$ cat config.mk
export PLATFORM = ihp-sg13g2
export DESIGN_NAME = io_uart_port_flat
export DESIGN_NICKNAME = d
export VERILOG_FILES = /design/src/rtl/rcpu_io_pkg.sv /design/src/rtl/io_uart_port_if.sv /design/src/rtl/io_byte_fifo.sv /design/src/rtl/io_uart_port.sv /design/src/flat_wrapper.sv
export SDC_FILE = /design/constraint.sdc
export NUM_CORES = 1
export LEC_CHECK = 0
export BUFFER_PORTS_ARGS = -buffer_cell sg13g2_buf_2
export CORE_MARGIN = 30
export CORE_UTILIZATION = 55
export DETAILED_ROUTE_END_ITERATION = 16
export PLACE_DENSITY = 0.8
export SETUP_SLACK_MARGIN = 0.3
export SLEW_MARGIN = 0
export SYNTH_ARGS = -nofsm -noshare
export SYNTH_HDL_FRONTEND = slang
export SYNTH_SLANG_ARGS = --single-unit
$ cat constraint.sdc
create_clock -name clk -period 1.63 [get_ports clk]
set_clock_uncertainty 0.1 [all_clocks]
set_input_delay 0.0815 -clock clk [delete_from_list [all_inputs] [get_ports clk]]
set_output_delay 0.0815 -clock clk [all_outputs]
set_load 0.05 [all_outputs]
$ cat src/rtl/rcpu_io_pkg.sv
// Shared constants for the CPU SYS-bus IO blocks: register offsets, STATUS bit
// weights and the UART serializer/deserializer state encodings.
package rcpu_io_pkg;

  localparam logic [15:0] OFS_DATA    = 16'd0;
  localparam logic [15:0] OFS_STATUS  = 16'd1;
  localparam logic [15:0] OFS_BAUD    = 16'd2;
  localparam logic [15:0] OFS_SCRATCH = 16'd3;

  localparam logic [15:0] ST_TX_FULL  = 16'h0001;
  localparam logic [15:0] ST_TX_EMPTY = 16'h0002;
  localparam logic [15:0] ST_RX_EMPTY = 16'h0004;
  localparam logic [15:0] ST_RX_FULL  = 16'h0008;
  localparam logic [15:0] ST_RXOVR    = 16'h0010;
  localparam logic [15:0] ST_FRAMERR  = 16'h0020;
  localparam logic [15:0] ST_TXDROP   = 16'h0040;
  localparam logic [15:0] ST_TX_BUSY  = 16'h0080;

  typedef enum logic [1:0] {TX_IDLE, TX_START, TX_DATA, TX_STOP} tx_state_e;
  typedef enum logic [1:0] {RX_IDLE, RX_START, RX_DATA, RX_STOP} rx_state_e;

  // A divisor below 2 would make the RX half-bit count zero.
  function automatic logic [15:0] clamp_baud(input logic [15:0] v);
    return (v < 16'd2) ? 16'd2 : v;
  endfunction

endpackage

$ cat src/rtl/io_uart_port_if.sv
// SYS bus between the CPU (master) and an IO responder (slave), plus the
// responder's FSM state for observation.
// Handshake: each strobe is a single-cycle request with no backpressure; read
// data is registered and valid from the cycle after io_read_enable until the next read.
interface io_uart_port_if;
  logic                      io_read_enable;
  logic                      io_write_enable;
  logic [15:0]               io_address;
  logic [15:0]               io_write_data;
  logic [15:0]               io_read_data;
  rcpu_io_pkg::tx_state_e    dbg_tx_state;
  rcpu_io_pkg::rx_state_e    dbg_rx_state;

  modport master (
    output io_read_enable, io_write_enable, io_address, io_write_data,
    input  io_read_data, dbg_tx_state, dbg_rx_state
  );

  modport slave (
    input  io_read_enable, io_write_enable, io_address, io_write_data,
    output io_read_data, dbg_tx_state, dbg_rx_state
  );
endinterface

$ cat src/rtl/io_byte_fifo.sv
// 8-bit synchronous FIFO; pointers carry one extra wrap bit so full and empty
// are distinguishable. A push into a full FIFO succeeds when a pop happens on the same edge.
module io_byte_fifo #(
  parameter int DEPTH = 4
) (
  input  logic       clk,
  input  logic       rst_n,
  input  logic       push_i,
  input  logic [7:0] data_i,
  input  logic       pop_i,
  output logic [7:0] data_o,
  output logic       full_o,
  output logic       empty_o
);
  localparam int AW = $clog2(DEPTH);

  logic [7:0]  mem_q [DEPTH];
  logic [AW:0] wr_ptr_q, wr_ptr_d;
  logic [AW:0] rd_ptr_q, rd_ptr_d;
  logic        do_push, do_pop;

  assign empty_o = (wr_ptr_q == rd_ptr_q);
  assign full_o  = (wr_ptr_q[AW] != rd_ptr_q[AW]) &&
                   (wr_ptr_q[AW-1:0] == rd_ptr_q[AW-1:0]);
  assign do_pop  = pop_i && !empty_o;
  assign do_push = push_i && (!full_o || do_pop);
  assign data_o  = mem_q[rd_ptr_q[AW-1:0]];

  always_comb begin
    wr_ptr_d = wr_ptr_q;
    rd_ptr_d = rd_ptr_q;
    if (do_push) wr_ptr_d = wr_ptr_q + {{AW{1'b0}}, 1'b1};
    if (do_pop)  rd_ptr_d = rd_ptr_q + {{AW{1'b0}}, 1'b1};
  end

  always_ff @(posedge clk or negedge rst_n) begin
    if (!rst_n) begin
      wr_ptr_q <= '0;
      rd_ptr_q <= '0;
    end else begin
      wr_ptr_q <= wr_ptr_d;
      rd_ptr_q <= rd_ptr_d;
    end
  end

  always_ff @(posedge clk) begin
    if (do_push) mem_q[wr_ptr_q[AW-1:0]] <= data_i;
  end
endmodule

$ cat src/rtl/io_uart_port.sv
// Memory-mapped UART responder: DATA/STATUS/BAUD/SCRATCH registers, TX/RX byte
// FIFOs and an 8N1 serializer/deserializer timed by a programmable divisor.
module io_uart_port
  import rcpu_io_pkg::*;
#(
  parameter logic [15:0] BASE_ADDR   = 16'h0100,
  parameter int          FIFO_DEPTH  = 4,
  parameter logic [15:0] DEFAULT_DIV = 16'd104
) (
  input  logic          clk,
  input  logic          resetq,
  io_uart_port_if.slave io,
  input  logic          uart_rx,
  output logic          uart_tx
);
  logic [15:0] ofs;
  logic        hit, rd_data_sel, wr_data_sel, wr_status_sel, wr_baud_sel, wr_scratch_sel;
  logic [15:0] rd_val, status_val;
  logic [15:0] read_data_q, read_data_d;
  logic [15:0] baud_q, baud_d, scratch_q, scratch_d;
  logic        rxovr_q, rxovr_d, framerr_q, framerr_d, txdrop_q, txdrop_d;

  logic       tx_push, tx_pop, tx_full, tx_empty, tx_drop;
  logic [7:0] tx_dout;
  logic       rx_push, rx_pop, rx_full, rx_empty, rx_ovr_set, rx_ferr_set;
  logic [7:0] rx_dout;

  tx_state_e   tx_state_q, tx_state_d;
  logic [15:0] tx_cnt_q, tx_cnt_d;
  logic [7:0]  tx_shift_q, tx_shift_d;
  logic [2:0]  tx_idx_q, tx_idx_d;
  logic        tx_q, tx_d;

  rx_state_e   rx_state_q, rx_state_d;
  logic [15:0] rx_cnt_q, rx_cnt_d;
  logic [7:0]  rx_shift_q, rx_shift_d;
  logic [2:0]  rx_idx_q, rx_idx_d;
  logic        rx_s1_q, rx_s2_q, rx_prev_q, rx_fall;

  // Offset arithmetic keeps the decode correct for any base, aligned or not.
  assign ofs            = io.io_address - BASE_ADDR;
  assign hit            = (ofs < 16'd4);
  assign rd_data_sel    = io.io_read_enable  && hit && (ofs == OFS_DATA);
  assign wr_data_sel    = io.io_write_enable && hit && (ofs == OFS_DATA);
  assign wr_status_sel  = io.io_write_enable && hit && (ofs == OFS_STATUS);
  assign wr_baud_sel    = io.io_write_enable && hit && (ofs == OFS_BAUD);
  assign wr_scratch_sel = io.io_write_enable && hit && (ofs == OFS_SCRATCH);

  assign tx_push = wr_data_sel;
  assign tx_drop = wr_data_sel && tx_full && !tx_pop;
  assign rx_pop  = rd_data_sel && !rx_empty;

  io_byte_fifo #(.DEPTH(FIFO_DEPTH)) u_tx_fifo (
    .clk(clk), .rst_n(resetq), .push_i(tx_push), .data_i(io.io_write_data[7:0]),
    .pop_i(tx_pop), .data_o(tx_dout), .full_o(tx_full), .empty_o(tx_empty)
  );

  io_byte_fifo #(.DEPTH(FIFO_DEPTH)) u_rx_fifo (
    .clk(clk), .rst_n(resetq), .push_i(rx_push), .data_i(rx_shift_q),
    .pop_i(rx_pop), .data_o(rx_dout), .full_o(rx_full), .empty_o(rx_empty)
  );

  assign status_val = (tx_full    ? ST_TX_FULL  : 16'h0) | (tx_empty  ? ST_TX_EMPTY : 16'h0) |
                      (rx_empty   ? ST_RX_EMPTY : 16'h0) | (rx_full   ? ST_RX_FULL  : 16'h0) |
                      (rxovr_q    ? ST_RXOVR    : 16'h0) | (framerr_q ? ST_FRAMERR  : 16'h0) |
                      (txdrop_q   ? ST_TXDROP   : 16'h0) |
                      ((tx_state_q != TX_IDLE) ? ST_TX_BUSY : 16'h0);

  always_comb begin
    rd_val = 16'h0;
    if (hit) begin
      case (ofs)
        OFS_DATA:    rd_val = rx_empty ? 16'h0 : {8'h00, rx_dout};
        OFS_STATUS:  rd_val = status_val;
        OFS_BAUD:    rd_val = baud_q;
        OFS_SCRATCH: rd_val = scratch_q;
        default:     rd_val = 16'h0;
      endcase
    end
    read_data_d = io.io_read_enable ? rd_val : read_data_q;
  end

  // Sticky flags: a set on the same edge as a write-1-to-clear wins.
  always_comb begin
    baud_d    = wr_baud_sel    ? clamp_baud(io.io_write_data) : baud_q;
    scratch_d = wr_scratch_sel ? io.io_write_data : scratch_q;
    rxovr_d   = (rxovr_q   && !(wr_status_sel && |(io.io_write_data & ST_RXOVR)))   || rx_ovr_set;
    framerr_d = (framerr_q && !(wr_status_sel && |(io.io_write_data & ST_FRAMERR))) || rx_ferr_set;
    txdrop_d  = (txdrop_q  && !(wr_status_sel && |(io.io_write_data & ST_TXDROP)))  || tx_drop;
  end

  always_comb begin
    tx_state_d = tx_state_q;
    tx_cnt_d   = tx_cnt_q;
    tx_shift_d = tx_shift_q;
    tx_idx_d   = tx_idx_q;
    tx_pop     = 1'b0;
    case (tx_state_q)
      TX_IDLE: begin
        if (!tx_empty) begin
          tx_pop     = 1'b1;
          tx_shift_d = tx_dout;
          tx_cnt_d   = baud_q - 16'd1;
          tx_state_d = TX_START;
        end
      end
      TX_START: begin
        if (tx_cnt_q == 16'd0) begin
          tx_cnt_d   = baud_q - 16'd1;
          tx_idx_d   = 3'd0;
          tx_state_d = TX_DATA;
        end else tx_cnt_d = tx_cnt_q - 16'd1;
      end
      TX_DATA: begin
        if (tx_cnt_q == 16'd0) begin
          tx_cnt_d = baud_q - 16'd1;
          if (tx_idx_q == 3'd7) tx_state_d = TX_STOP;
          else begin
            tx_shift_d = tx_shift_q >> 1;
            tx_idx_d   = tx_idx_q + 3'd1;
          end
        end else tx_cnt_d = tx_cnt_q - 16'd1;
      end
      TX_STOP: begin
        if (tx_cnt_q == 16'd0) begin
          if (!tx_empty) begin
            tx_pop     = 1'b1;
            tx_shift_d = tx_dout;
            tx_cnt_d   = baud_q - 16'd1;
            tx_state_d = TX_START;
          end else tx_state_d = TX_IDLE;
        end else tx_cnt_d = tx_cnt_q - 16'd1;
      end
      default: tx_state_d = TX_IDLE;
    endcase
    // Line level is registered from the next state so it changes with the state.
    case (tx_state_d)
      TX_START: tx_d = 1'b0;
      TX_DATA:  tx_d = tx_shift_d[0];
      default:  tx_d = 1'b1;
    endcase
  end

  assign rx_fall = rx_prev_q && !rx_s2_q;

  always_comb begin
    rx_state_d  = rx_state_q;
    rx_cnt_d    = rx_cnt_q;
    rx_shift_d  = rx_shift_q;
    rx_idx_d    = rx_idx_q;
    rx_push     = 1'b0;
    rx_ovr_set  = 1'b0;
    rx_ferr_set = 1'b0;
    case (rx_state_q)
      RX_IDLE: begin
        if (rx_fall) begin
          rx_cnt_d   = {1'b0, baud_q[15:1]} - 16'd1;
          rx_state_d = RX_START;
        end
      end
      RX_START: begin
        if (rx_cnt_q == 16'd0) begin
          if (rx_s2_q) rx_state_d = RX_IDLE;
          else begin
            rx_cnt_d   = baud_q - 16'd1;
            rx_idx_d   = 3'd0;
            rx_state_d = RX_DATA;
          end
        end else rx_cnt_d = rx_cnt_q - 16'd1;
      end
      RX_DATA: begin
        if (rx_cnt_q == 16'd0) begin
          rx_shift_d = {rx_s2_q, rx_shift_q[7:1]};
          rx_cnt_d   = baud_q - 16'd1;
          if (rx_idx_q == 3'd7) rx_state_d = RX_STOP;
          else rx_idx_d = rx_idx_q + 3'd1;
        end else rx_cnt_d = rx_cnt_q - 16'd1;
      end
      RX_STOP: begin
        if (rx_cnt_q == 16'd0) begin
          rx_state_d = RX_IDLE;
          if (!rx_s2_q)               rx_ferr_set = 1'b1;
          else if (rx_full && !rx_pop) rx_ovr_set  = 1'b1;
          else                         rx_push     = 1'b1;
        end else rx_cnt_d = rx_cnt_q - 16'd1;
      end
      default: rx_state_d = RX_IDLE;
    endcase
  end

  always_ff @(posedge clk or negedge resetq) begin
    if (!resetq) begin
      read_data_q <= 16'h0;
      baud_q      <= DEFAULT_DIV;
      scratch_q   <= 16'h0;
      rxovr_q     <= 1'b0;
      framerr_q   <= 1'b0;
      txdrop_q    <= 1'b0;
      tx_state_q  <= TX_IDLE;
      tx_cnt_q    <= 16'h0;
      tx_shift_q  <= 8'h0;
      tx_idx_q    <= 3'd0;
      tx_q        <= 1'b1;
      rx_state_q  <= RX_IDLE;
      rx_cnt_q    <= 16'h0;
      rx_shift_q  <= 8'h0;
      rx_idx_q    <= 3'd0;
      rx_s1_q     <= 1'b1;
      rx_s2_q     <= 1'b1;
      rx_prev_q   <= 1'b1;
    end else begin
      read_data_q <= read_data_d;
      baud_q      <= baud_d;
      scratch_q   <= scratch_d;
      rxovr_q     <= rxovr_d;
      framerr_q   <= framerr_d;
      txdrop_q    <= txdrop_d;
      tx_state_q  <= tx_state_d;
      tx_cnt_q    <= tx_cnt_d;
      tx_shift_q  <= tx_shift_d;
      tx_idx_q    <= tx_idx_d;
      tx_q        <= tx_d;
      rx_state_q  <= rx_state_d;
      rx_cnt_q    <= rx_cnt_d;
      rx_shift_q  <= rx_shift_d;
      rx_idx_q    <= rx_idx_d;
      rx_s1_q     <= uart_rx;
      rx_s2_q     <= rx_s1_q;
      rx_prev_q   <= rx_s2_q;
    end
  end

  assign io.io_read_data = read_data_q;
  assign io.dbg_tx_state = tx_state_q;
  assign io.dbg_rx_state = rx_state_q;
  assign uart_tx         = tx_q;
endmodule

$ cat src/flat_wrapper.sv
// flat-port wrapper written by rule: the top's interface ports become plain ports
module io_uart_port_flat import rcpu_io_pkg::*;
#(
  parameter logic [15:0] BASE_ADDR   = 16'h0100,
  parameter int          FIFO_DEPTH  = 4,
  parameter logic [15:0] DEFAULT_DIV = 16'd104
)
  (clk, resetq, uart_rx, uart_tx, io_io_read_enable, io_io_write_enable, io_io_address, io_io_write_data, io_io_read_data, io_dbg_tx_state, io_dbg_rx_state);
  io_uart_port_if io_i ();
  input  logic clk;
  input  logic resetq;
  input  logic uart_rx;
  output logic uart_tx;
  input wire logic [$bits(io_i.io_read_enable)-1:0] io_io_read_enable;
  input wire logic [$bits(io_i.io_write_enable)-1:0] io_io_write_enable;
  input wire logic [$bits(io_i.io_address)-1:0] io_io_address;
  input wire logic [$bits(io_i.io_write_data)-1:0] io_io_write_data;
  output wire logic [$bits(io_i.io_read_data)-1:0] io_io_read_data;
  output wire logic [$bits(io_i.dbg_tx_state)-1:0] io_dbg_tx_state;
  output wire logic [$bits(io_i.dbg_rx_state)-1:0] io_dbg_rx_state;
  assign io_i.io_read_enable = io_io_read_enable;
  assign io_i.io_write_enable = io_io_write_enable;
  assign io_i.io_address = io_io_address;
  assign io_i.io_write_data = io_io_write_data;
  assign io_io_read_data = io_i.io_read_data;
  assign io_dbg_tx_state = io_i.dbg_tx_state;
  assign io_dbg_rx_state = io_i.dbg_rx_state;
  io_uart_port #(.BASE_ADDR(BASE_ADDR), .FIFO_DEPTH(FIFO_DEPTH), .DEFAULT_DIV(DEFAULT_DIV)) u_core (.clk(clk), .resetq(resetq), .io(io_i), .uart_rx(uart_rx), .uart_tx(uart_tx));
endmodule
==> impl_metrics.toml, run 1 <==
[global_route]
antenna_found_initial = 0
grt_usage = 0.08701
overflow = 0
grt_pass1_wl_microns = 60330
grt_max_degree = 17
grt_pass1_vias = 8814

[synth]
synth.area.top_cells = "dfrbpq_1, mux2_1, o21ai_1"
synthCells = 1039
synth.avg_cell_area_sq_um = 18.00
ys_seq_elements = 189
ys_seq_area_frac = 0.4951
yosysTopAreaCellShare = 0.4951
synth.distinct_cells = 36
synth-main-ff-cell = "dfrbpq_1"
synth_top_area_cell = "dfrbpq_1"
synth_area_sq_mm = 0.01870
ys_warn_count = 1

[floorplan]
die_w_microns = 244.4
boundaryPins = 58
core_sq_mm = 0.03336
row_count = 48
initial_core_util = 0.5607
die_area_sq_mm = 0.05973
die_h_microns = 244.4
n_tap_cell = 0

[clock_tree]
cts_max_level = 5
clock_path_buffers = 3
path_clk_slew_ns = 0.03
clk_latency_ns = 0.37
cts_tree = "built"
cts_root_buffer = "buf_8"
numCtsBuffers = 49
clock-sinks = 189

[run]
drv_cap = 0

[routing]
firstDrtPassIters = 5
drc_errors = 0
vias = 9302
drt-vias-per-instance = 6.825
antenna_left = 0
initialDrtViolationCount = 662
wire_per_inst_microns = 30.62
wirelength_microns = 41730

[timing]
min_period_ns = 1.630
period_share = 1.000
hold_violations = 0
grt_setup_unrepaired = "yes"
setup_violations = 1
drv_slew = 0
setup_slack_ns = -0.0001125
relSlewSlack = 0.8786
drv_fanout = 1
tightest_slew_ns = 0.3043
max_freq_mhz = 613.5
timing.hold.ws_ns = 0.07441

[final_layout]
areaGrowthSynthToFinish_pct = 25.18
instances_no_fill = 1363
final_cell_mix = "dfrbpq_1, buf_1, buf_2, mux2_1, o21ai_1"
final_cell_area_sq_mm = 0.02341
fill_cells = 1343
antennaDiodeCount = 0
final_common_cell = "dfrbpq_1"
multi_input_area_sq_mm = 0.008660
finalNetCount = 1397
seqCellArea_sq_mm = 0.009310
drive_gt1_frac = 0.2230

[place]
placed_cell_area_sq_mm = 0.02005
gp_congestion = 0.5293
place_inst = 1205
dp_hpwl_microns = 28470
port_buffers = 57
pre_cts_ws_ns = -0.01553

[power]
p_comb_frac = 0.153
leakage_nw = 827.4
total_power_mw = 13.46
power_frac_seq = 0.520
p_int_mw = 10.58
p_sw_frac = 0.2138
clkPwrFrac = 0.326
ir_worst_vdd_v = 0.01073
power.net_switching_mw = 2.876
p_per_area_mw_per_mm2 = 574.7

[min_path]
holdCritPathClass = "input port to flip-flop"

[worst_setup_path]
worstSetupEndpointType = "flip-flop"
critical_path_class = "flip-flop to flip-flop"
crit_path_start_kind = "flip-flop"
cp.required_ns = 1.77
cp.arrival_ns = 1.77
critPathMaxFanout = 5

[run_status]
violations = "fanout limit, setup timing"
status = "complete, but fails checks"
layer usage:
metal | global-route usage | up-vias | routed length, microns
Metal5 | 0 | - | 65
Metal4 | 0.001771 | 6 | 2964
Metal3 | 0.1298 | 479 | 17100
Metal2 | 0.2272 | 4383 | 21600
Metal1 | - | 4434 | -
timing repair:
item	in CTS	in global routing
endpoints found under the setup margin	138	147
hold buffers	22	0
setup buffers	49	33
pin swaps	53	67
hold endpoints to repair	78	0
resized for setup	79	92
worst max-delay path: stages (launching register included):
cell and delay [ns]:
dfrbpq_2 0.18, nor4_2 0.18, buf_1 0.11, buf_2 0.07
and4_2 0.22, nand2_2 0.13, buf_2 0.12, buf_8 0.08
or3_1 0.19, o21ai_1 0.11
synthesized netlist by cell type, types with 24 or more instances:
cell	n
nand2_1	84
a221oi_1	24
a22oi_1	29
a21oi_1	54
dfrbpq_1	189
mux2_1	99
nand3_1	35
o21ai_1	84
nor2_1	55
inv_1	33
buf_1	75
xnor2_1	29
nor3_1	32
per-stage QoR:
stage	utilization	TNS (ns)
3_5_place_dp	0.6012	-0.1229
4_1_cts	0.6789	0
2_1_floorplan	-	0
6_report	0.7019	-0.0001125
3_3_place_gp	0.6012	0
5_1_grt	0.7019	-2.999
state kept, by name, indices dropped and copies added, names as in the netlist, 16 cells and up:
| register | cells |
|---|---|
| u_core.baud_q | 16 |
| u_core.io.io_read_data | 16 |
| u_core.rx_cnt_q | 16 |
| u_core.scratch_q | 16 |
| u_core.tx_cnt_q | 16 |
| u_core.u_rx_fifo.mem_q | 32 |
| u_core.u_tx_fifo.mem_q | 32 |
cell type report:
class / instances / area share
clock buffer: 51 / 0.06486
clock inverter: 3 / 0.0006975
inverter: 33 / 0.007672
multi-input combinational: 708 / 0.3699
sequential: 189 / 0.3976
tie: 64 / 0.01984
timing repair buffer: 315 / 0.1394
power groups by stage:
stage          Combinational (mW)  Clock, mW  Sequential (mW)
6_report                     2.07       4.39             7.00
5_1_grt                      2.24       4.59             7.03
4_1_cts                      1.87       4.38             7.00
3_5_place_dp                 1.71          0             7.03
3_3_place_gp                 1.67          0             7.02
2_1_floorplan                1.26          0             7.06
final timing paths:
path / start / slack [ns] / cells past startpoint / endpoint
max: u_core.rx_cnt_q[3] / -0.0001 / 9 / u_core.rxovr_q
min: io_io_address[1] / 0.07 / 5 / u_core.io.io_read_data[1]
max reg2reg: u_core.rx_cnt_q[3] / -0.0001 / 9 / u_core.rxovr_q
min reg2reg: u_core.rx_s1_q / 0.10 / 0 / u_core.rx_s2_q
max in group asynchronous: resetq / 0.64 / 4 / u_core.tx_cnt_q[6]
min in group asynchronous: resetq / 0.26 / 2 / u_core.rx_shift_q[3]
cell families after synthesis:
logic type / Yosys count / synth area share
flops: 189 / 0.4951
compound gates: 204 / 0.1114
buf+inv: 141 / 0.05889
xor+xnor: 40 / 0.03105
other cells: 1 / 0.0003881
simple gates: 349 / 0.1745
mux: 115 / 0.1286
(Power assumes the default switching activity.)
==> run 2: changes to the inputs <==
--- a/config.mk
+++ b/config.mk
@@ -7,9 +7,9 @@
 export LEC_CHECK = 0
 export BUFFER_PORTS_ARGS = -buffer_cell sg13g2_buf_2
 export CORE_MARGIN = 30
-export CORE_UTILIZATION = 55
+export CORE_UTILIZATION = 50
 export DETAILED_ROUTE_END_ITERATION = 16
-export PLACE_DENSITY = 0.8
+export PLACE_DENSITY = 0.74
 export SETUP_SLACK_MARGIN = 0.3
 export SLEW_MARGIN = 0
 export SYNTH_ARGS = -nofsm -noshare
==> run 2 against run 1 <==
  * Maximum frequency fell by 1.0%
  * Non-clock buffer count is 5 higher
  * The run still ends with fanout limit, setup timing unresolved
  * Sequential share of layout area about the same
  * Sequential cell count did not move
  * Largest cell class unchanged
  * Highest routed layer is now Metal4
  * Largest power group unchanged
  * Die area increased by 7.5%
  * First-iteration DRC count decreased by 9.1%
  * Sequential power hardly changed
  * Combinational power increased by 7%
==> impl_metrics.toml, run 2 (synthesis results as in run 1) <==
[timing]
max_freq_mhz = 607.1
relSlewSlack = 0.8789
drv_slew = 0
setup_slack_ns = -0.01719
min_period_ns = 1.647
setup_violations = 8
tightest_slew_ns = 0.3036
hold_violations = 0
period_share = 1.011
grt_setup_unrepaired = "yes"
timing.hold.ws_ns = 0.06005
drv_fanout = 1
tns_ns = -0.06609

[final_layout]
final_common_cell = "dfrbpq_1"
areaGrowthSynthToFinish_pct = 25.15
final_core_util = 0.6292
drive_gt1_frac = 0.2056
antennaDiodeCount = 0
final_cell_mix = "dfrbpq_1, buf_1, mux2_1, buf_2, o21ai_1"
finalNetCount = 1402

[routing]
vias = 8963
drc_errors = 0
dr_wl_metal4_microns = 2078
wire_per_inst_microns = 29.62
routedLengthmetal2_microns = 20760
firstDrtPassIters = 5
antenna_left = 0
dr_wl_metal3_microns = 17660
initialDrtViolationCount = 602
wirelength_microns = 40490
drt-vias-per-instance = 6.557

[place]
pre_cts_ws_ns = -0.02489
port_buffers = 57
dp_hpwl_microns = 29000
gp_congestion = 0.5195

[power]
power.net_switching_mw = 2.904
leakage_nw = 1045
p_sw_frac = 0.2139
p_per_area_mw_per_mm2 = 580.0
ir_worst_vdd_v = 0.01365
p_int_mw = 10.67
power_frac_seq = 0.514
p_comb_frac = 0.163
clkPwrFrac = 0.323

[global_route]
grt_pass1_vias = 8910
grt_pass1_wl_microns = 60930
overflow = 0
globalRoute.busiestLayer = "Metal2"
grt_max_degree = 17
metal2_usage = 0.2000
use_metal3 = 0.1261
gr-usage-metal4 = 0.0005329
grt_usage = 0.07975
antenna_found_initial = 0

[floorplan]
core_sq_mm = 0.03720
die_area_sq_mm = 0.06421
die_h_microns = 253.4
row_count = 51
die_w_microns = 253.4
n_tap_cell = 0
boundaryPins = 58
initial_core_util = 0.5028

[worst_setup_path]
critical_path_class = "flip-flop to flip-flop"
worstSetupEndpointType = "flip-flop"
cp.required_ns = 1.78
critPathMaxFanout = 5
crit_slowest_cell = "dfrbpq_2"
crit_top_cell = "buf_2"
cp_cell_sequence = "nor4_2, nand4_1, buf_2, nor4_2, buf_2, o21ai_1, buf_4, nor3_2, buf_2, mux2_1"
cp.arrival_ns = 1.80
max_stage_delay_ns = 0.19
crit_path_start_kind = "flip-flop"

[clock_tree]
path_clk_slew_ns = 0.03
numCtsBuffers = 49
cts_max_level = 5
clock-sinks = 189
clock_path_buffers = 3
cts_tree = "built"
cts_root_buffer = "buf_8"
clk_latency_ns = 0.38

[min_path]
holdCritPathClass = "input port to flip-flop"

[run_status]
status = "complete, but fails checks"
violations = "fanout limit, setup timing"

[run]
drv_cap = 0
## run 2: changes by cell type in the layout (fill, tap and decap cells not counted), sizes merged
cell         previous run  this run
buf                   344       347
dlygate4sd3            22        23
## run 2: routing by layer
metal / share of wire / vias to the layer above
Metal4: 0.051 / 0
Metal3: 0.44 / 335
Metal5: 0 / -
Metal1: - / 4442
Metal2: 0.51 / 4186
## run 2: path summary, 6_finish.rpt
path,from,endpoint,slack [ns],cells after the start
min in group asynchronous,resetq,u_core.io.io_read_data[8],0.36,3
worst min register to register,u_core.rx_s1_q,u_core.rx_s2_q,0.09,0
worst max-delay path,u_core.rx_cnt_q[3],u_core.u_rx_fifo.mem_q[3][6],-0.02,10
worst max register to register,u_core.rx_cnt_q[3],u_core.u_rx_fifo.mem_q[3][6],-0.02,10
worst min-delay path,io_io_address[1],u_core.io.io_read_data[5],0.06,4
max in group asynchronous,resetq,u_core.tx_cnt_q[1],0.62,5
## run 2: layout make-up
type	instances	area [sq um]
fillers	1753	13790
tie cells	64	464.5
flip-flops and latches	189	9301
repair buffers	320	3317
inverters	33	179.6
clock inverters	3	16.33
multi-input cells	708	8617
clock buffers	50	1511
## run 2: per-stage QoR
stage,std cells,cell area [sq um],power [mW]
CTS,1340,22730,13.35
floorplan,1102,19500,8.325
finish,1367,23410,13.58
detailed placement,1214,20140,8.773
global route,1367,23410,14.00
global placement,1214,20140,8.744
## run 2: power groups by stage
stage / Clock, mW / Combinational [mW] / Sequential (mW)
floorplan: 0 / 1.26 / 7.06
global placement: 0 / 1.74 / 7.00
detailed placement: 0 / 1.76 / 7.01
CTS: 4.39 / 1.98 / 6.97
global route: 4.59 / 2.39 / 7.01
finish: 4.38 / 2.21 / 6.98
## run 2: worst max-delay path: cells and delay by family (launching register included)
kind	cells	cell delay (ns)
and+or+nand+nor	4	0.56
buffers and inverters	4	0.48
muxes	1	0.16
AOI/OAI and AO/OA	1	0.05
DFF	1	0.19
## run 2: repair_timing
item	in CTS	in global routing
hold endpoints to repair	79	1
hold buffers	22	1
pin swaps	40	54
resized for setup	69	85
endpoints found under the setup margin	137	147
setup buffers	51	26
